### src/rtl/key_pkg.sv
// Shared constants and FSM state type for the key_encoder input stage.
package key_pkg;

  localparam logic [2:0] NOTE_NONE = 3'b000;
  localparam logic [2:0] NOTE_A    = 3'b001;
  localparam logic [2:0] NOTE_B    = 3'b010;
  localparam logic [2:0] NOTE_C    = 3'b011;
  localparam logic [2:0] NOTE_D    = 3'b100;
  localparam logic [2:0] NOTE_E    = 3'b101;
  localparam logic [2:0] NOTE_F    = 3'b110;
  localparam logic [2:0] NOTE_G    = 3'b111;

  localparam logic [2:0] OCT_MIN = 3'b001;
  localparam logic [2:0] OCT_MAX = 3'b011;

  typedef enum logic [1:0] {
    IDLE    = 2'd0,
    PLAY    = 2'd1,
    SUSTAIN = 2'd2
  } key_state_e;

endpackage

### src/rtl/key_debounce.sv
// 2-FF synchronizer plus group debounce: any change in the group restarts one shared counter.
module key_debounce #(
  parameter int unsigned WIDTH           = 1,
  parameter int unsigned DEBOUNCE_CYCLES = 500000
) (
  input  logic             i_clk,
  input  logic             i_rst_n,
  input  logic [WIDTH-1:0] i_raw,
  output logic [WIDTH-1:0] o_stable
);

  localparam int unsigned CW = $clog2(DEBOUNCE_CYCLES);
  localparam logic [CW-1:0] CNT_LAST = CW'(DEBOUNCE_CYCLES - 1);

  logic [WIDTH-1:0] r_sync1;
  logic [WIDTH-1:0] r_sync2;
  logic [WIDTH-1:0] r_cand;
  logic [WIDTH-1:0] r_stable;
  logic [CW-1:0]    r_cnt;

  always_ff @(posedge i_clk or negedge i_rst_n) begin
    if (!i_rst_n) begin
      r_sync1  <= '0;
      r_sync2  <= '0;
      r_cand   <= '0;
      r_stable <= '0;
      r_cnt    <= '0;
    end else begin
      r_sync1 <= i_raw;
      r_sync2 <= r_sync1;
      if (r_sync2 != r_cand) begin
        r_cand <= r_sync2;
        r_cnt  <= '0;
      end else if (r_cnt == CNT_LAST) begin
        r_stable <= r_cand;
      end else begin
        r_cnt <= r_cnt + CW'(1);
      end
    end
  end

  assign o_stable = r_stable;

endmodule

### src/rtl/key_encoder.sv
// Debounced piano-key / octave encoder feeding the tone generator.
// Optional macro KEY_SUSTAIN_EN adds a SUSTAIN state holding isValid after release.
module key_encoder
  import key_pkg::*;
#(
  parameter int unsigned NUM_KEYS        = 7,
  parameter int unsigned DEBOUNCE_CYCLES = 500000,
  parameter int unsigned SUSTAIN_CYCLES  = 2500000
) (
  input  logic                clk,
  input  logic                rstN,
  input  logic [NUM_KEYS-1:0] keysRaw,
  input  logic                octUpRaw,
  input  logic                octDownRaw,
  output logic [2:0]          note,
  output logic [2:0]          octave,
  output logic                isValid
);

  if (DEBOUNCE_CYCLES < 2 || SUSTAIN_CYCLES < 1) begin : g_param_check
    $error("key_encoder: DEBOUNCE_CYCLES must be >= 2 and SUSTAIN_CYCLES >= 1");
  end

  logic [NUM_KEYS-1:0] w_keys;
  logic [1:0]          w_oct;
  logic [2:0]          w_code;
  logic                w_any;
  logic                w_up_rise;
  logic                w_dn_rise;

  key_state_e r_state;
  logic [2:0] r_note;
  logic [2:0] r_octave;
  logic       r_valid;
  logic [1:0] r_oct_prev;

  key_debounce #(
    .WIDTH          (NUM_KEYS),
    .DEBOUNCE_CYCLES(DEBOUNCE_CYCLES)
  ) u_keys_db (
    .i_clk   (clk),
    .i_rst_n (rstN),
    .i_raw   (keysRaw),
    .o_stable(w_keys)
  );

  key_debounce #(
    .WIDTH          (2),
    .DEBOUNCE_CYCLES(DEBOUNCE_CYCLES)
  ) u_oct_db (
    .i_clk   (clk),
    .i_rst_n (rstN),
    .i_raw   ({octDownRaw, octUpRaw}),
    .o_stable(w_oct)
  );

  // Scan high-to-low so the lowest set index is the last assignment and wins.
  always_comb begin
    w_code = NOTE_NONE;
    for (int unsigned i = NUM_KEYS; i > 0; i--) begin
      if (w_keys[i-1]) w_code = 3'(i);
    end
  end

  assign w_any     = |w_keys;
  assign w_up_rise = w_oct[0] & ~r_oct_prev[0];
  assign w_dn_rise = w_oct[1] & ~r_oct_prev[1];

  always_ff @(posedge clk or negedge rstN) begin
    if (!rstN) begin
      r_oct_prev <= '0;
      r_octave   <= OCT_MIN;
    end else begin
      r_oct_prev <= w_oct;
      if (w_up_rise && !w_dn_rise && r_octave != OCT_MAX) begin
        r_octave <= r_octave + 3'd1;
      end else if (w_dn_rise && !w_up_rise && r_octave != OCT_MIN) begin
        r_octave <= r_octave - 3'd1;
      end
    end
  end

`ifdef KEY_SUSTAIN_EN
  localparam int unsigned SW = $clog2(SUSTAIN_CYCLES + 1);
  localparam logic [SW-1:0] SUS_LAST = SW'(SUSTAIN_CYCLES - 1);
  logic [SW-1:0] r_sus_cnt;
`endif

  always_ff @(posedge clk or negedge rstN) begin
    if (!rstN) begin
      r_state <= IDLE;
      r_note  <= NOTE_NONE;
      r_valid <= 1'b0;
`ifdef KEY_SUSTAIN_EN
      r_sus_cnt <= '0;
`endif
    end else begin
      case (r_state)
        IDLE: begin
          if (w_any) begin
            r_state <= PLAY;
            r_note  <= w_code;
            r_valid <= 1'b1;
          end
        end
        PLAY: begin
          if (w_any) begin
            r_note <= w_code;
          end else begin
`ifdef KEY_SUSTAIN_EN
            r_state   <= SUSTAIN;
            r_sus_cnt <= '0;
`else
            r_state <= IDLE;
            r_note  <= NOTE_NONE;
            r_valid <= 1'b0;
`endif
          end
        end
`ifdef KEY_SUSTAIN_EN
        SUSTAIN: begin
          if (w_any) begin
            r_state   <= PLAY;
            r_note    <= w_code;
            r_sus_cnt <= '0;
          end else if (r_sus_cnt == SUS_LAST) begin
            r_state <= IDLE;
            r_note  <= NOTE_NONE;
            r_valid <= 1'b0;
          end else begin
            r_sus_cnt <= r_sus_cnt + SW'(1);
          end
        end
`endif
        default: begin
          r_state <= IDLE;
          r_note  <= NOTE_NONE;
          r_valid <= 1'b0;
        end
      endcase
    end
  end

  assign note    = r_note;
  assign octave  = r_octave;
  assign isValid = r_valid;

endmodule

### config.mk
export PLATFORM = ihp-sg13g2
export DESIGN_NAME = key_encoder
export DESIGN_NICKNAME = d
export VERILOG_FILES = /design/src/rtl/key_pkg.sv /design/src/rtl/key_debounce.sv /design/src/rtl/key_encoder.sv
export SDC_FILE = /design/constraint.sdc
export NUM_CORES = 1
export LEC_CHECK = 0
export BUFFER_PORTS_ARGS = -buffer_cell sg13g2_buf_4
export CAP_MARGIN = 20
export CORE_MARGIN = 22
export CORE_UTILIZATION = 55
export CTS_BUF_LIST = sg13g2_buf_8
export DETAILED_ROUTE_END_ITERATION = 10
export GPL_TIMING_DRIVEN = 0
export PLACE_DENSITY = 0.73
export SLEW_MARGIN = 20
export SYNTH_ARGS = -nofsm -noshare
export SYNTH_HDL_FRONTEND = slang
export SYNTH_SLANG_ARGS = --single-unit
### constraint.sdc
create_clock -name clk -period 3.3 [get_ports clk]
set_input_delay 0.66 -clock clk [delete_from_list [all_inputs] [get_ports clk]]
set_output_delay 0.66 -clock clk [all_outputs]
set_load 0.02 [all_outputs]
### ihp-sg13g2_excerpts/config.mk
# Some lines of ihp-sg13g2/config.mk
# A value set with ?= is a default, which the design's own settings replace.
export DONT_USE_CELLS += \
sg13g2_lgcp_1 \
sg13g2_sighold \
sg13g2_slgcp_1 \
sg13g2_dfrbp_2
export CORE_MARGIN ?= 17.5
export PLACE_DENSITY ?= 0.65
export MIN_ROUTING_LAYER    ?= Metal2
export MAX_ROUTING_LAYER    ?= Metal5
### ihp-sg13g2_excerpts/tech.lef
# Some lines of ihp-sg13g2/lef/sg13g2_tech.lef
LAYER Metal1
  TYPE ROUTING ;
  DIRECTION HORIZONTAL ;
  PITCH 0.42 ;
  WIDTH 0.16 ;
END Metal1
LAYER Metal2
  TYPE ROUTING ;
  DIRECTION VERTICAL ;
  PITCH 0.48 ;
  WIDTH 0.20 ;
END Metal2
LAYER Metal3
  TYPE ROUTING ;
  DIRECTION HORIZONTAL ;
  PITCH 0.42 ;
  WIDTH 0.20 ;
END Metal3
LAYER Metal4
  TYPE ROUTING ;
  DIRECTION VERTICAL ;
  PITCH 0.48 ;
  WIDTH 0.20 ;
END Metal4
LAYER Metal5
  TYPE ROUTING ;
  DIRECTION HORIZONTAL ;
  PITCH 0.42 ;
  WIDTH 0.20 ;
END Metal5
# Some lines of ihp-sg13g2/lef/sg13g2_stdcell.lef
SITE CoreSite
  CLASS CORE ;
  SIZE 0.48 BY 3.78 ;
END CoreSite
### ihp-sg13g2_excerpts/setRC.tcl
# Some lines of ihp-sg13g2/setRC.tcl
# kohm/um and pF/um, for estimates until the routed wires are extracted.
set_layer_rc -layer Metal2 -resistance 2.53519E-03 -capacitance 1.69121E-04
set_layer_rc -layer Metal3 -resistance 1.54329E-03 -capacitance 1.82832E-04
set_layer_rc -layer Metal4 -resistance 6.31424E-04 -capacitance 1.66454E-04
set_layer_rc -layer Metal5 -resistance 6.84051E-04 -capacitance 8.57431E-05
set_wire_rc -signal -resistance 2.07259E-03 -capacitance 1.73072E-04
set_wire_rc -clock -resistance 2.48603E-03 -capacitance 1.44812E-04
### ihp-sg13g2_excerpts/cells.lib
/* Parts of the Liberty data used for synthesis and timing (excerpt, values as in the source).
   Cells: for some kinds of gate, the type with the most total area after synthesis (run 1). It also
   covers part of the worst setup path after layout (run 1). Delay tables are given for some arcs of
   that path, cut to the rows and columns near its slews and loads. Where several tables fit an
   arc's edges, the slowest sets its delay; tables that set no delay on this path are left out.
   Everything else is left out. */
/* ihp-sg13g2/lib/sg13g2_stdcell_typ_1p20V_25C.lib */
library (sg13g2_stdcell_typ_1p20V_25C) {
  delay_model : table_lookup;
  capacitive_load_unit (1,pf);
  leakage_power_unit : "1pW";
  time_unit : "1ns";
  voltage_unit : "1V";
  nom_temperature : 25;
  nom_voltage : 1.2;
  operating_conditions (sg13g2_stdcell_typ_1p20V_25C) {
    process : 1;
    temperature : 25;
    voltage : 1.2;
  }
  lu_table_template (TIMING_DELAY_7x7ds1) {
    variable_1 : input_net_transition;
    variable_2 : total_output_net_capacitance;
  }
  cell (sg13g2_and4_2) {
    area : 16.3296;
    pin (X) {
      direction : "output";
      function : "(A*B*C*D)";
      max_capacitance : 0.6;
      timing () {
        related_pin : "C";
        timing_sense : positive_unate;
        timing_type : combinational;
        cell_rise (TIMING_DELAY_7x7ds1) {
          index_1 ("0.0186, 0.0966");
          index_2 ("0.001, 0.0468");
          values ( \
            "0.164102, 0.26281", \
            "0.193103, 0.292539" \
          );
        }
      }
    }
    pin (A) {
      direction : "input";
      capacitance : 0.00237367;
    }
    pin (B) {
      direction : "input";
      capacitance : 0.00249258;
    }
    pin (C) {
      direction : "input";
      capacitance : 0.00249039;
    }
    pin (D) {
      direction : "input";
      capacitance : 0.0024971;
    }
  }
  cell (sg13g2_buf_4) {
    area : 14.5152;
    pin (X) {
      direction : "output";
      function : "A";
      max_capacitance : 1.2;
      timing () {
        related_pin : "A";
        timing_sense : positive_unate;
        timing_type : combinational;
        cell_fall (TIMING_DELAY_7x7ds1) {
          index_1 ("0.0186, 0.0966");
          index_2 ("0.001, 0.0936");
          values ( \
            "0.0624446, 0.126646", \
            "0.0998451, 0.165055" \
          );
        }
      }
    }
    pin (A) {
      direction : "input";
      capacitance : 0.00370215;
    }
  }
  cell (sg13g2_dfrbpq_1) {
    area : 48.9888;
    cell_leakage_power : 510.516;
    pin (Q) {
      direction : "output";
      function : "IQ";
      max_capacitance : 0.3;
      timing () {
        related_pin : "CLK";
        timing_sense : non_unate;
        timing_type : rising_edge;
        cell_rise (TIMING_DELAY_7x7ds1) {
          index_1 ("0.0186, 0.0966");
          index_2 ("0.001, 0.0234, 0.039");
          values ( \
            "0.156312, 0.221556, 0.264872", \
            "0.193883, 0.259702, 0.303134" \
          );
        }
      }
    }
    pin (CLK) {
      direction : "input";
      capacitance : 0.00276968;
    }
    pin (D) {
      direction : "input";
      capacitance : 0.00141962;
    }
    pin (RESET_B) {
      direction : "input";
      capacitance : 0.00508666;
    }
    ff (IQ,IQN) {
      clear : "RESET_B'";
      clocked_on : "CLK";
      next_state : "D";
    }
  }
  cell (sg13g2_mux2_1) {
    area : 18.144;
    cell_leakage_power : 246.339;
    pin (X) {
      direction : "output";
      function : "(!S*A0)+(S*A1)";
      max_capacitance : 0.3;
      timing () {
        related_pin : "S";
        timing_sense : negative_unate;
        timing_type : combinational;
        when : "(A0 * !A1)";
        cell_fall (TIMING_DELAY_7x7ds1) {
          index_1 ("0.0966, 0.174, 0.3294");
          index_2 ("0.001, 0.0234");
          values ( \
            "0.171992, 0.237997", \
            "0.193266, 0.259153", \
            "0.223782, 0.289763" \
          );
        }
      }
    }
    pin (A0) {
      direction : "input";
      capacitance : 0.00278055;
    }
    pin (A1) {
      direction : "input";
      capacitance : 0.00288461;
    }
    pin (S) {
      direction : "input";
      capacitance : 0.00505031;
    }
  }
  cell (sg13g2_nand4_1) {
    area : 10.8864;
    pin (Y) {
      direction : "output";
      function : "!(A*B*C*D)";
      max_capacitance : 0.3;
      timing () {
        related_pin : "D";
        timing_sense : negative_unate;
        timing_type : combinational;
        cell_fall (TIMING_DELAY_7x7ds1) {
          index_1 ("0.0186, 0.0966");
          index_2 ("0.001, 0.0234");
          values ( \
            "0.0829563, 0.26089", \
            "0.108794, 0.289985" \
          );
        }
      }
    }
    pin (A) {
      direction : "input";
      capacitance : 0.00287103;
    }
    pin (B) {
      direction : "input";
      capacitance : 0.00301034;
    }
    pin (C) {
      direction : "input";
      capacitance : 0.00302907;
    }
    pin (D) {
      direction : "input";
      capacitance : 0.00299934;
    }
  }
  cell (sg13g2_nor2_1) {
    area : 7.2576;
    cell_leakage_power : 82.9235;
    pin (Y) {
      direction : "output";
      function : "!(A+B)";
      max_capacitance : 0.3;
    }
    pin (A) {
      direction : "input";
      capacitance : 0.00304068;
    }
    pin (B) {
      direction : "input";
      capacitance : 0.00291906;
    }
  }
  cell (sg13g2_or2_1) {
    area : 9.072;
    pin (X) {
      direction : "output";
      function : "(A+B)";
      max_capacitance : 0.3;
      timing () {
        related_pin : "A";
        timing_sense : positive_unate;
        timing_type : combinational;
        cell_fall (TIMING_DELAY_7x7ds1) {
          index_1 ("0.0966, 0.174, 0.3294");
          index_2 ("0.001, 0.0234, 0.039");
          values ( \
            "0.122088, 0.187558, 0.223618", \
            "0.142595, 0.209748, 0.246085", \
            "0.172335, 0.242905, 0.279786" \
          );
        }
      }
    }
    pin (A) {
      direction : "input";
      capacitance : 0.00246875;
    }
    pin (B) {
      direction : "input";
      capacitance : 0.00229712;
    }
  }
  cell (sg13g2_xnor2_1) {
    area : 14.5152;
    cell_leakage_power : 194.767;
    pin (Y) {
      direction : "output";
      function : "!(A^B)";
      max_capacitance : 0.3;
    }
    pin (A) {
      direction : "input";
      capacitance : 0.00562179;
    }
    pin (B) {
      direction : "input";
      capacitance : 0.00508831;
    }
  }
}
---- Use of the excerpt's cells after synthesis (run 1) ----
cells by type
  cell              number  area (µm²)
  dfrbpq_1          83      4066.1
  nor2_1            48      348.4
  xnor2_1           21      304.8
  mux2_1            11      199.6
  nand4_1           9       98.0
  or2_1             2       18.1
  and4_2            1       16.3
  buf_4             1       14.5
  other types (23)  130     1262.8
  total             306     6328.6

---- Worst setup path after layout (run 1), arc by arc ----
Extracted parasitics: loads include the wires, and delays are computed at the effective capacitance, not at the whole load.
start of the path
  kind .................................... register to register
  clock arrival at the launching flip-flop .. 0.2260 ns
arc by arc
  cell      arc       transitions   wire delay to the input (ns)  input slew (ns)  fanout  output load (pF)  cell delay (ns)  arrival at the output (ns)
  dfrbpq_1  CLK to Q  rise to rise  0.0000                        0.0297           3       0.0155            0.2038           0.4298
  and4_2    C to X    rise to rise  0.0002                        0.0711           5       0.0216            0.2280           0.6579
  nand4_1   D to Y    rise to fall  0.0004                        0.0764           1       0.0047            0.1317           0.7900
  buf_4     A to X    fall to fall  0.0000                        0.0931           2       0.0070            0.1024           0.8924
  buf_1     A to X    fall to fall  0.0000                        0.0233           8       0.0359            0.1377           1.0302
  or2_1     A to X    fall to fall  0.0002                        0.1164           2       0.0117            0.1587           1.1890
  nor2_2    B to Y    fall to rise  0.0002                        0.0530           7       0.0468            0.1825           1.3717
  mux2_1    S to X    rise to fall  0.0009                        0.2099           1       0.0025            0.2046           1.5773
at the end point
  arrival time ............................ 1.5773 ns
  required time ........................... 3.4101 ns
  setup slack ............................. 1.8328 ns

==> run summary, run 1 <==
Synthesis produced a netlist with a net count of 317. The starting utilization of the core area came out at 55.86%. For this block, wires on Metal2 add up to 4290 um. The netlist uses 31 different library cells. The clock network is responsible for 31.3% of the overall power. In the routed design, unresolved DRC markers number 0. The number of top-level pins is 18, and the number of iterations in the first detailed-routing pass is 4. At the pin with the least slew margin, the transition time is 0.3738 ns. In this run the static leakage power is 304.4 nW. The internal reg-to-reg setup slack was 1.83 ns; the floorplan die height was 151.3 um. In this run the power density over the cells is 285.8 mW/mm^2.

The net total in the final layout is 373, and the Metal3 routed wirelength is 3474 um. The largest individual stage delay along the critical path comes from the cell sg13g2_and4_2. The total routing usage reported by global routing is 5.079%. For the switching component of the power, the log shows 0.2848 mW. TritonCTS built the clock tree.

In the finished design, the share of the clock period the worst path needs comes to 44.46%. After legalization and detailed placement, the total HPWL measured 5670 um. For this run, the slowest stage of the critical path takes 0.23 ns. The post-synthesis instance area is 0.006329 mm^2. The number of cells traversed by the worst register-to-register path is 7. The checks that failed: max-fanout violations.

Critical hold path startpoint: u_keys_db.r_sync1[3]. Net switching is 13.85% of the power. Pin count of the biggest net entering global routing: 17. The run finished, with violations left. Registers are responsible for 66.9% of the overall power. The run gives 0 as the number of antenna violations at the first check in global routing. At the end of routability-driven placement, the weighted congestion stood at 0.4836. End of the worst register-to-register path: u_keys_db.o_stable[0].

Leaving out fill and tap cells, the most frequent cells in the layout are 83 x sg13g2_dfrbpq_1, 48 x sg13g2_nor2_1, 32 x sg13g2_buf_1, 24 x sg13g2_inv_1, 21 x sg13g2_xnor2_1. The tools report the post-CTS resize count as 0. In this run the worst hold path is classified as register to register.

After layout, the worst setup slack is 1.833 ns. During tapcell insertion the tool placed 0 well taps. The logs give 4 for the number of levels the H-tree was split into and 123 um for the amount of wire on Metal4 after detailed routing. In this run the deepest clock path goes through 2 buffers. The clock period could shrink to 1.467 ns.

Dividing the detail-routed via count by the number of cells gives 5.831. The tools report the beginning of the worst register-to-register path as u_keys_db.r_cnt[2]. The setup clock skew after layout is 0.004398 ns. Dividing the detail-routed wire length by the instance count gives 21.14 um. Setup repair after global routing left no endpoint under its margin.

The final hold violation count is 0. The logs give 3.41 ns for the required time of the critical path and 17 for the number of buffers created by CTS. The logs give 83 for the sink count of the clock tree and 681.6 MHz for the maximum achievable frequency. The overall power of the completed layout came out at 2.056 mW. The max-fanout violation count came out at 1. The final number of max-transition violations is 0. The die is 151.3 um wide. The detailed router placed 2175 vias in this run. Together, buffers and inverters on the worst path number 2. In this run the worst path has a maximum fanout of 8. The die covers 0.02288 mm^2.

The critical path goes through and4_2, nand4_1, buf_4, buf_1, or2_1, nor2_2, mux2_1. The cell family contributing the most delay on the critical path is simple AND/OR/NAND/NOR gates. Compared with the post-synthesis result, the final layout area differs by 13.65%.

Timing analysis after detailed placement gives a worst setup slack of 1.752 ns. Post-CTS timing repair inserted 0 buffers for setup. Leaving out fill and tap cells, the most frequent cell in the layout is sg13g2_dfrbpq_1. The count of buffers added on input and output ports is 17. In this run the tightest slew margin relative to its limit is 85.09%. The first global-routing pass estimated 13260 um of wire. Counting every instance in the synthesized netlist gives 306. The total grt overflow was 0. The number of hold buffers added after CTS was 0. The setup-violating endpoint count in the final report was 0.

The tools report the sum of routed wire length over all layers as 7887 um. The path with the worst hold slack has its endpoint at u_keys_db.r_sync2[3]. The first routing iteration left 110 violations. The tools report the kind of end point of the critical path as a register. The setup TNS after final layout was 0 ns. The later pin in the worst-skew pair is clocked with a latency of 0.23 ns.

The number of antenna diodes in the final layout is 0. The total area inside the core boundary comes to 0.01133 mm^2. The mean instance size in the synthesized netlist came out at 20.68 um^2.

At the worst endpoint, the arrival time is 1.58 ns. Yosys warning count: 1. VDD sags by at most 2.173 mV. The path type of the worst setup path is register to register. Combinational logic burns 1.9% of the power. The internal power was 1.771 mW; the clock slew seen by the registers of the worst setup and hold paths was 0.03 ns. Synthesis inferred 83 register bits. The nature of the critical path startpoint is a register. Of the cells placed in the final design, the portion with a size suffix greater than 1 is 10.99%. After floorplanning, the core was divided into 28 placement rows. Along the worst hold path, the cell count comes to 0.

The run gives 2298 as the number of global-route vias before repair. Of the synthesized area, sequential elements account for 64.25%. Root buffer cell: sg13g2_buf_8. The tools report the number of nets with antenna violations after routing as 0.

Max-cap violations in this run came to 0.
-- power by group through the flow --
stage               combinational [mW]  clock (mW)  sequential [mW]
finish                          0.0382       0.643             1.37
global route                    0.0432       0.692             1.38
floorplan                       0.0123           0             1.39
detailed placement              0.0392           0             1.39
CTS                             0.0394       0.655             1.37
global placement                0.0326           0             1.39
-- flip-flops by register name, summed over array words and instances (netlist names) --
register,cells
isValid,1
u_keys_db.r_sync2,7
u_keys_db.r_cand,7
u_oct_db.o_stable,2
u_oct_db.r_sync2,2
u_keys_db.r_cnt,19
octave,3
u_keys_db.r_sync1,7
r_oct_prev,2
u_oct_db.r_cand,2
note,3
u_keys_db.o_stable,7
u_oct_db.r_sync1,2
u_oct_db.r_cnt,19
-- cells in the mapped netlist (all sizes together) --
library cell | instances | area, um^2
dfrbpq | 83 | 4066
nor2 | 49 | 359.3
xnor2 | 21 | 304.8
xor2 | 17 | 246.8
buf | 14 | 110.7
a21oi | 12 | 108.9
o21ai | 12 | 108.9
inv | 11 | 59.88
mux2 | 11 | 199.6
nand2 | 11 | 79.83
nand3 | 11 | 99.79
nor3 | 10 | 97.98
nand4 | 9 | 97.98
nor2b | 8 | 72.58
and2 | 7 | 63.50
nor4 | 6 | 76.20
and4 | 3 | 45.36
and3 | 2 | 25.40
nand2b | 2 | 18.14
or2 | 2 | 18.14
or4 | 2 | 29.03
a21o | 1 | 12.70
a221oi | 1 | 14.52
or3 | 1 | 12.70
-- layer usage --
layer	track usage [%]	up-vias	part of all wire (%)
Metal3	8.126	17	44
Metal1	-	1212	-
Metal5	0	-	0
Metal2	12.74	946	54
Metal4	0	0	1.6
-- stage by stage --
step | hold slack (ns) | cells | instance area, um^2 | utilization (%)
after floorplan | 0.1836 | 306 | 6329 | -
after global placement | 0.1837 | 323 | 6575 | 58.04
after detailed placement | 0.1845 | 343 | 6721 | 59.32
after CTS | 0.1945 | 373 | 7192 | 63.48
after global routing | 0.1986 | 373 | 7192 | 63.48
final | 0.1917 | 373 | 7192 | 63.48
-- cell families (layout without fill, tap and decap cells) --
group / Yosys count / after routing / synth area share, %
AO/OA/AOI/OAI: 26 / 26 / 3.870
XOR/XNOR: 38 / 38 / 8.716
buffers and inverters: 25 / 92 / 2.695
flip-flops: 83 / 83 / 64.25
multiplexers: 11 / 11 / 3.154
AND/OR/NAND/NOR: 123 / 123 / 17.32
-- how the worst max path moves through the flow --
| stage | start | endpoint | depth (start not counted) |
|---|---|---|---|
| final | u_keys_db.r_cnt[2] | u_keys_db.o_stable[0] | 7 |
| after CTS | u_keys_db.r_sync2[0] | u_keys_db.r_cnt[17] | 8 |
| after global placement | rstN | u_keys_db.r_cand[0] | 1 |
| after floorplan | u_keys_db.r_cnt[2] | u_keys_db.o_stable[1] | 6 |
| after detailed placement | rstN | u_keys_db.r_sync1[0] | 4 |
| after global routing | u_keys_db.r_sync2[2] | u_keys_db.r_cnt[18] | 8 |
-- layout make-up --
class,instances,area (um^2)
sequential,83,4066
inverter,11,59.88
clock buffer,17,401.0
fill,526,4137
clock inverter,13,70.76
timing repair buffer,37,391.9
multi-input combinational,198,2092
buffer,14,110.7
-- worst reg2reg max path, stage delays in order, from the launching register on --
cell and delay (ns):
sg13g2_dfrbpq_1 0.20, sg13g2_and4_2 0.23, sg13g2_nand4_1 0.13, sg13g2_buf_4 0.10, sg13g2_buf_1 0.14, sg13g2_or2_1 0.16, sg13g2_nor2_2 0.18, sg13g2_mux2_1 0.21
No activity file was read; power rests on OpenSTA's default activity.
==> inputs of run 2 (changes only) <==
clock period = 1.5 ns   (was 3.3 ns; I/O delays follow)
==> run 2 against run 1 <==
  * The run still ends with max-fanout violations unresolved
  * Power grew 120%
  * Combinational power grew 120%
  * Cell count grew 0.54%
==> run summary, run 2 (synthesized netlist as in run 1, its figures left out) <==
Pin placement for this block handled 18 I/O pins. In the final timing run, aggregate negative setup slack is 0 ns. In this run, CTS created clock tree buffers numbering 17. The number of global-route vias before repair is 2298. In this run the deepest clock path goes through 2 buffers.

The uppermost layer routed was Metal4. The share of the core filled with cells was 63.85%. The setup path with the least slack is of type register to register. The most common library cell in the layout ignoring fill and taps is sg13g2_dfrbpq_1. The floorplan die height is 151.3 um. CTS placed an instance of sg13g2_buf_8 at the clock tree root. The final period utilization is 93.48%. The number of standard cells in the layout, taps in and fillers out came out at 375.

After detailed routing, the total wire length is 7899 um. For the max-capacitance violation count, the log shows 0. The max-fanout violation count was 1.

The run gives 85.09% as the headroom to the max-slew limit. Cell row count: 28. Along the worst path, the maximum fanout reaches 8. The tools report the wire length the detailed router placed on Metal2 as 4323 um. During placement, the flow inserted port buffers numbering 17.

The core region is 0.01133 mm^2. The cell area power density is 625.2 mW/mm^2. For this design, the CTS-stage hold fixing added 0 buffers. For this block, the initial DRC count from the detailed router was 99. The number of antenna violations at the first check in global routing is 0. The count of placed standard cells including taps came out at 343. The largest registers in the layout are u_keys_db.r_cnt x19, u_oct_db.r_cnt x19. After detailed routing, the number of remaining DRC violations is 0. Setup violations remaining at the end of the flow were counted as 0. In the final layout, the share of cells above drive strength 1 is 11.47%.

After filler insertion, the fill cell instance count of the layout stands at 523. For the first-pass GRT wire length, the log shows 13260 um. Data on the critical path arrives at its endpoint at 1.51 ns.

Starting utilization of the core area: 55.86%. The logs give 83 for the sink count of the clock tree and 4.777 mV for the largest voltage drop on the vdd net. The maximum achievable frequency was 713.2 MHz; the post-route minimum period was 1.402 ns. Summed over all layers, the global routing overflow is 0. STA puts the critical path data required time at 1.61 ns. In this run the number of H-tree levels came out at 4. TritonCTS built the clock tree.

For the final number of max-transition violations, the log shows 0. For this run, the total global-route usage over all layers was measured as 5.079%. The actual slew at the worst max-slew pin is 0.3738 ns. The final reports fail on max-fanout violations. STA classifies the critical path startpoint as a register. The tools report the clock network latency to the later pin of the worst-skew pair as 0.23 ns. Leaving out fill and tap cells, the most frequent cells in the layout are 83 x sg13g2_dfrbpq_1, 48 x sg13g2_nor2_1, 33 x sg13g2_buf_1, 24 x sg13g2_inv_1, 21 x sg13g2_xnor2_1. The count of nets left with antenna violations once routing finished came out at 0.

The HPWL after detailed placement is 5670 um. The area overhead of the layout relative to synthesis is 14.31%. The analysis attributes to cell leakage a power of 302.6 nW. The number of iterations in the first detailed-routing pass was 4. In the detailed route, the total length drawn on Metal3 is 3464 um.

At the end of routability-driven placement, the weighted congestion stood at 0.4836. The mean number of vias per cell is 5.827, and the final routed wire length divided by cell count is 21.06 um. The net count of the finished layout is 375. Setup repair after global routing left no endpoint under its margin. The internal reg-to-reg setup slack is 0.1 ns, and the die area is 0.02288 mm^2. The final hold violation count was 0. Number of well taps: 0. The worst min-delay path class is input pin to register.

Clock-pin slew was measured on the worst setup and hold paths at 0.03 ns. The amount of wire on Metal4 after detailed routing was 111 um; the setup clock skew after layout was 0.004876 ns. For the overall power of the completed layout, the log shows 4.523 mW. Entering global routing, the biggest net connects 17 pins.

The width of the die is 151.3 um. The kind of end point of the critical path is a register. The run finished, with violations left. The tools report the total via count after detailed routing as 2185. The repair_antennas step left the layout with diodes totalling 0.
==> run 2: cell types whose count changed in the layout (fill, tap and decap cells not counted), sizes merged <==
cell / previous run / this run
buf: 68 / 70
==> run 2: repair_timing <==
action / 4_1_cts / 5_1_grt
setup buffers: 0 / 2
gates resized for setup: 0 / 1
endpoints found under the setup margin: 0 / 15
==> run 2: per-stage QoR <==
| step | setup WS, ns | hold slack, ns | instance area (um^2) |
|---|---|---|---|
| after global routing | 0.004600 | 0.1337 | 7234 |
| after detailed placement | 0.04946 | 0.1845 | 6721 |
| after floorplan | 0.3014 | 0.1836 | 6329 |
| after global placement | 0.2040 | 0.1837 | 6575 |
| final | 0.09786 | 0.1591 | 7234 |
| after CTS | 0.02171 | 0.1472 | 7192 |
==> run 2: worst paths after layout <==
check	from	end	cells after the start
max in group asynchronous	rstN	u_keys_db.r_sync1[3]	4
worst max register to register	u_keys_db.r_cnt[2]	u_keys_db.o_stable[0]	8
worst min-delay path	octDownRaw	u_oct_db.r_sync1[1]	1
min in group asynchronous	rstN	u_oct_db.r_cnt[17]	3
worst min register to register	u_keys_db.r_sync1[3]	u_keys_db.r_sync2[3]	0
worst max-delay path	u_keys_db.r_cnt[2]	u_keys_db.o_stable[0]	8
==> run 2: layout make-up <==
cell class                      instances  area, um^2  area share [%]
Clock buffer                           17       401.0           5.543
Buffer                                 14       110.7           1.530
Inverter                               11       59.88          0.8277
Sequential cell                        83        4066           56.21
Clock inverter                         13       70.76          0.9782
Multi-Input combinational cell        198        2103           29.07
Timing Repair Buffer                   39       422.8           5.844
==> run 2: worst max-delay path, stage by stage, from the launching register on <==
cell and delay, ns:
sg13g2_dfrbpq_1 0.20, sg13g2_and4_2 0.23, sg13g2_nand4_1 0.13, sg13g2_buf_4 0.10, sg13g2_buf_1 0.14, sg13g2_or2_1 0.16, sg13g2_nor2_2 0.08, sg13g2_buf_8 0.09
sg13g2_mux2_1 0.15
==> run 2: layer usage <==
layer	vias up	track usage, %
Metal5	-	0
Metal4	0	0
Metal3	14	8.126
Metal2	955	12.74
Metal1	1216	-
==> run 2: report_power, final <==
part | switching, mW | total, mW | internal [mW]
logic | 0.0504 | 0.0857 | 0.0352
clock network | 0.562 | 1.41 | 0.850
registers | 0.0142 | 3.02 | 3.01
total | 0.627 | 4.52 | 3.90
==> inputs of run 3 (changes only) <==
ABC_AREA = 1   (was default)
CORE_ASPECT_RATIO = 1.75   (was default)
==> run 3 against run 2 <==
  * The flow still finishes with violations (max-fanout violations)
  * Synthesized cell count increased by 24%
  * Clock power barely moved
  * Count of clock-buffer cells in the layout did not move
  * Sequential share of layout area decreased by 1.4 points
  * Combinational power grew 12%
  * Fmax rose by 2.0%
  * Final area up 2.5%
  * Sequential power about the same
  * Wire length increased by 17%
  * Worst setup slack better by 0.028 ns
  * Via count is 17% higher
  * Critical endpoint is now u_keys_db.o_stable[5]
  * Largest power group unchanged
==> run summary, run 3 <==
The run finished, with violations left. The final reports fail on max-fanout violations. Of the available clock period, the critical path in the final layout requires 91.61%. Most frequently used cell type in the post-synthesis netlist: sg13g2_dfrbpq_1.

The min-delay analysis places its worst path in the category input pin to register. The tools report the number of antenna violations at the first check in global routing as 0. At the end of the flow the core is filled with cells to 62.90%. Between clock sinks in the finished design, the worst skew comes to 0.004115 ns. The die is 126.6 um wide.

Final number of max-transition violations: 0. After clock tree synthesis, the clock-pin slew on the worst setup and hold paths is 0.03 ns. After synthesis, the largest family of logic cells by area is simple AND/OR/NAND/NOR gates. For this run, the detailed router's first-pass iteration total came to 6. Counting I/O delays and the setup requirement, the final critical path takes 1.374 ns. At the end of routability-driven placement, the weighted congestion stood at 0.4958.

The count of nets left with antenna violations once routing finished came out at 0. The synthesized netlist contains 26 unique library cells. The post-synthesis share of cell area spent on and, or, nand and nor gates is 22.84%, and the post-synthesis instance area is 0.006563 mm^2. The die covers 0.02386 mm^2. The nature of the critical path startpoint is a register. The clock network latency to the later pin of the worst-skew pair is 0.23 ns. Prior to clock tree synthesis, the placed netlist has a worst setup slack of 0.01822 ns. The part of the Yosys area used for sequential elements is 61.96%. The worst path arrival time was 1.47 ns; the mean number of vias per cell was 5.783.

The cell leakage power is 311.4 nW. The final routed wire length divided by cell count came out at 20.81 um. Of the total synthesized cell area, the portion taken by XOR and XNOR cells is 2.875%. The clock network accounts for 31.3% of the total power. After global routing the overflow that remains totals 0. After clock tree synthesis, the flow added hold-fix buffers numbering 0. The count of input and output buffers was 17. Setup violations remaining at the end of the flow were counted as 0.

Clock tree synthesis selected as its root buffer the cell sg13g2_buf_8. The final layout contains 443 nets. The tools report the end of the worst register-to-register path as u_keys_db.o_stable[5]. The max-fanout violation count was 1. The initialized floorplan defines 38 standard-cell rows.

In this run, placement finished with an instance count of 413. In the final layout, the registers with the most flip-flops are u_keys_db.r_cnt x19, u_oct_db.r_cnt x19. Multiplexer cells account for 0.5529% of the synthesized area.

The first global-routing pass estimated 15260 um of wire. Flip-flop cell with the highest count after synthesis: sg13g2_dfrbpq_1. The number of cells traversed by the worst register-to-register path is 9, and the detailed router's first-iteration violation count is 158. The capturing instance or port of the critical path was u_keys_db.o_stable[5]. The initial utilization of the core area, before any placement, comes to 55.66%.

The run gives 0 as the post-CTS setup-driven buffer insertion count. The worst pin sits at a relative slew slack of 88.86%. In this run the power spent charging and discharging nets is 0.6401 mW.

After legalization and detailed placement, the total HPWL measured 6870 um. The tools report the maximum root-to-sink buffer count as 2. The fraction of final layout cells sized beyond drive strength 1 works out to 12.19%. Counting the buffers created by CTS gives 17. The H-tree was split into 4 levels. The total non-filler cell area in the finished layout was 0.007415 mm^2. TritonCTS built the clock tree. 18 I/O pins were placed.

The internal portion of the total power is 3.899 mW. The sink count of the clock tree is 83, and the largest voltage drop on the vdd net is 10.10 mV. For the internal reg-to-reg setup slack, the log shows 0.13 ns. After synthesis, the cell types taking the most area are sg13g2_dfrbpq_1 62%, sg13g2_nand2_1 5.6%, sg13g2_inv_1 4.4%.

Along the worst path, the maximum fanout reaches 8. Summing the areas of all compound-gate instances in the mapped netlist gives 5.778% of the synthesized area. Timing would allow up to 727.7 MHz. Relative to the synthesized area, the layout overhead comes to 12.99%.

In this run, flip-flops and latches consume 66.6% of the power. Counting every instance in the synthesized netlist gives 378. The number of gates resized after CTS was 0. The tools report the net count of the mapped netlist as 389. Total routing usage reported by global routing: 5.816%. The worst setup path is captured at a register. Net switching is 14.10% of the power. Entering global routing, the biggest net connects 17 pins. The placement-stage cell area is 0.006940 mm^2. In the layout the commonest cells are 83 x sg13g2_dfrbpq_1, 66 x sg13g2_inv_1, 51 x sg13g2_nand2_1, 35 x sg13g2_nor2_1, 26 x sg13g2_buf_1. For the worst setup path, the data required time is 1.60 ns. The critical path starts at u_keys_db.r_sync2[2].

The total area inside the core boundary comes to 0.01179 mm^2. For this run, the number of standard cells in the final layout without fillers is 443. Of the total power, combinational logic draws 2.1%. Max-cap violations in this run came to 0.

Number of well taps: 0. After synthesis, the most frequently instantiated cells are 83 x sg13g2_dfrbpq_1, 53 x sg13g2_inv_1, 51 x sg13g2_nand2_1. The beginning of the worst register-to-register path was u_keys_db.r_sync2[2]. The smallest setup slack after layout came out at 0.1258 ns. The Yosys warning count came out at 1.

The tools report the number of global-route vias before repair as 2534. The cell accounting for the most synthesized area is sg13g2_dfrbpq_1. In the routed design, unresolved DRC markers number 0. Power comes to 4.540 mW. The path type of the worst setup path is register to register. For the antenna diode count, the log shows 0.

In this run the vertical extent of the chip is 188.5 um. The total via count after detailed routing is 2562, and the cell area power density is 612.2 mW/mm^2. The synthesized design contains 83 register bits. Leaving out fill and tap cells, the most frequent cell in the layout is sg13g2_dfrbpq_1. The top-area cell type share of the netlist area was 61.96%; the actual slew at the worst max-slew pin was 0.2792 ns. The run gives 9220 um as the sum of routed wire length over all layers.

The final hold violation count came out at 0. The average instance in the mapped netlist occupies 17.36 um^2.
## run 3: changes by cell type after synthesis, moves of 9 or more
cell | before | now
sg13g2_mux2_1 | 11 | 2
sg13g2_inv_1 | 11 | 53
sg13g2_nand2_1 | 11 | 51
sg13g2_xor2_1 | 17 | 7
sg13g2_xnor2_1 | 21 | 6
sg13g2_o21ai_1 | 12 | 21
sg13g2_nor2_1 | 48 | 35
sg13g2_nor3_1 | 9 | 20
## run 3: routing by layer
| layer | up-vias | wire (um) | GRT usage (%) |
|---|---|---|---|
| Metal1 | 1401 | - | - |
| Metal2 | 1105 | 5723 | 17.25 |
| Metal3 | 56 | 3161 | 7.202 |
| Metal4 | 0 | 336 | 0 |
| Metal5 | - | 0 | 0 |
## run 3: per-stage QoR
stage	setup TNS (ns)	hold slack (ns)
floorplan	0	0.1836
global placement	0	0.1837
detailed placement	0	0.1842
CTS	0	0.1468
global route	-0.006397	0.1270
finish	0	0.1582
## run 3: how the worst min path moves through the flow
stage | to | cells past startpoint | startpoint | slack [ns]
floorplan | u_keys_db.r_sync2[0] | 0 | u_keys_db.r_sync1[0] | 0.18
finish | u_keys_db.r_sync1[2] | 1 | keysRaw[2] | 0.16
CTS | u_oct_db.r_sync1[1] | 1 | octDownRaw | 0.15
detailed placement | u_keys_db.r_sync2[6] | 0 | u_keys_db.r_sync1[6] | 0.18
global route | u_oct_db.r_sync1[0] | 1 | octUpRaw | 0.13
global placement | u_keys_db.r_sync2[4] | 0 | u_keys_db.r_sync1[4] | 0.18
## run 3: layout make-up
cell class              instances  area, um^2
inverters                      55       303.0
clock buffers                  17       401.0
fillers                       601        4375
repair buffers                 35       381.0
multi-input cells             228        2103
plain buffers                  12       90.72
flip-flops and latches         83        4066
clock inverters                13       70.76
## run 3: kinds of logic (layout without fill, tap and decap cells)
| group | Yosys count | count (layout) |
|---|---|---|
| AOI/OAI and AO/OA | 41 | 41 |
| xor gates and xnor gates | 13 | 13 |
| buffers and inverters | 67 | 132 |
| DFF | 83 | 83 |
| muxes | 2 | 2 |
| and+or+nand+nor | 172 | 172 |
## run 3: power groups by stage
stage	logic (mW)	clock network (mW)	registers [mW]
3_3_place_gp	0.0838	0	3.05
3_5_place_dp	0.0975	0	3.05
6_report	0.0963	1.42	3.02
5_1_grt	0.107	1.53	3.02
4_1_cts	0.0980	1.45	3.02
2_1_floorplan	0.0370	0	3.05
## run 3: critical path: stages (launching register included)
cell	delay (ns)
sg13g2_dfrbpq_1	0.18
sg13g2_xor2_1	0.10
sg13g2_nor4_1	0.19
sg13g2_nand2_2	0.12
sg13g2_buf_2	0.16
sg13g2_inv_2	0.06
sg13g2_nand2_2	0.08
sg13g2_buf_2	0.11
sg13g2_buf_1	0.13
sg13g2_o21ai_1	0.11
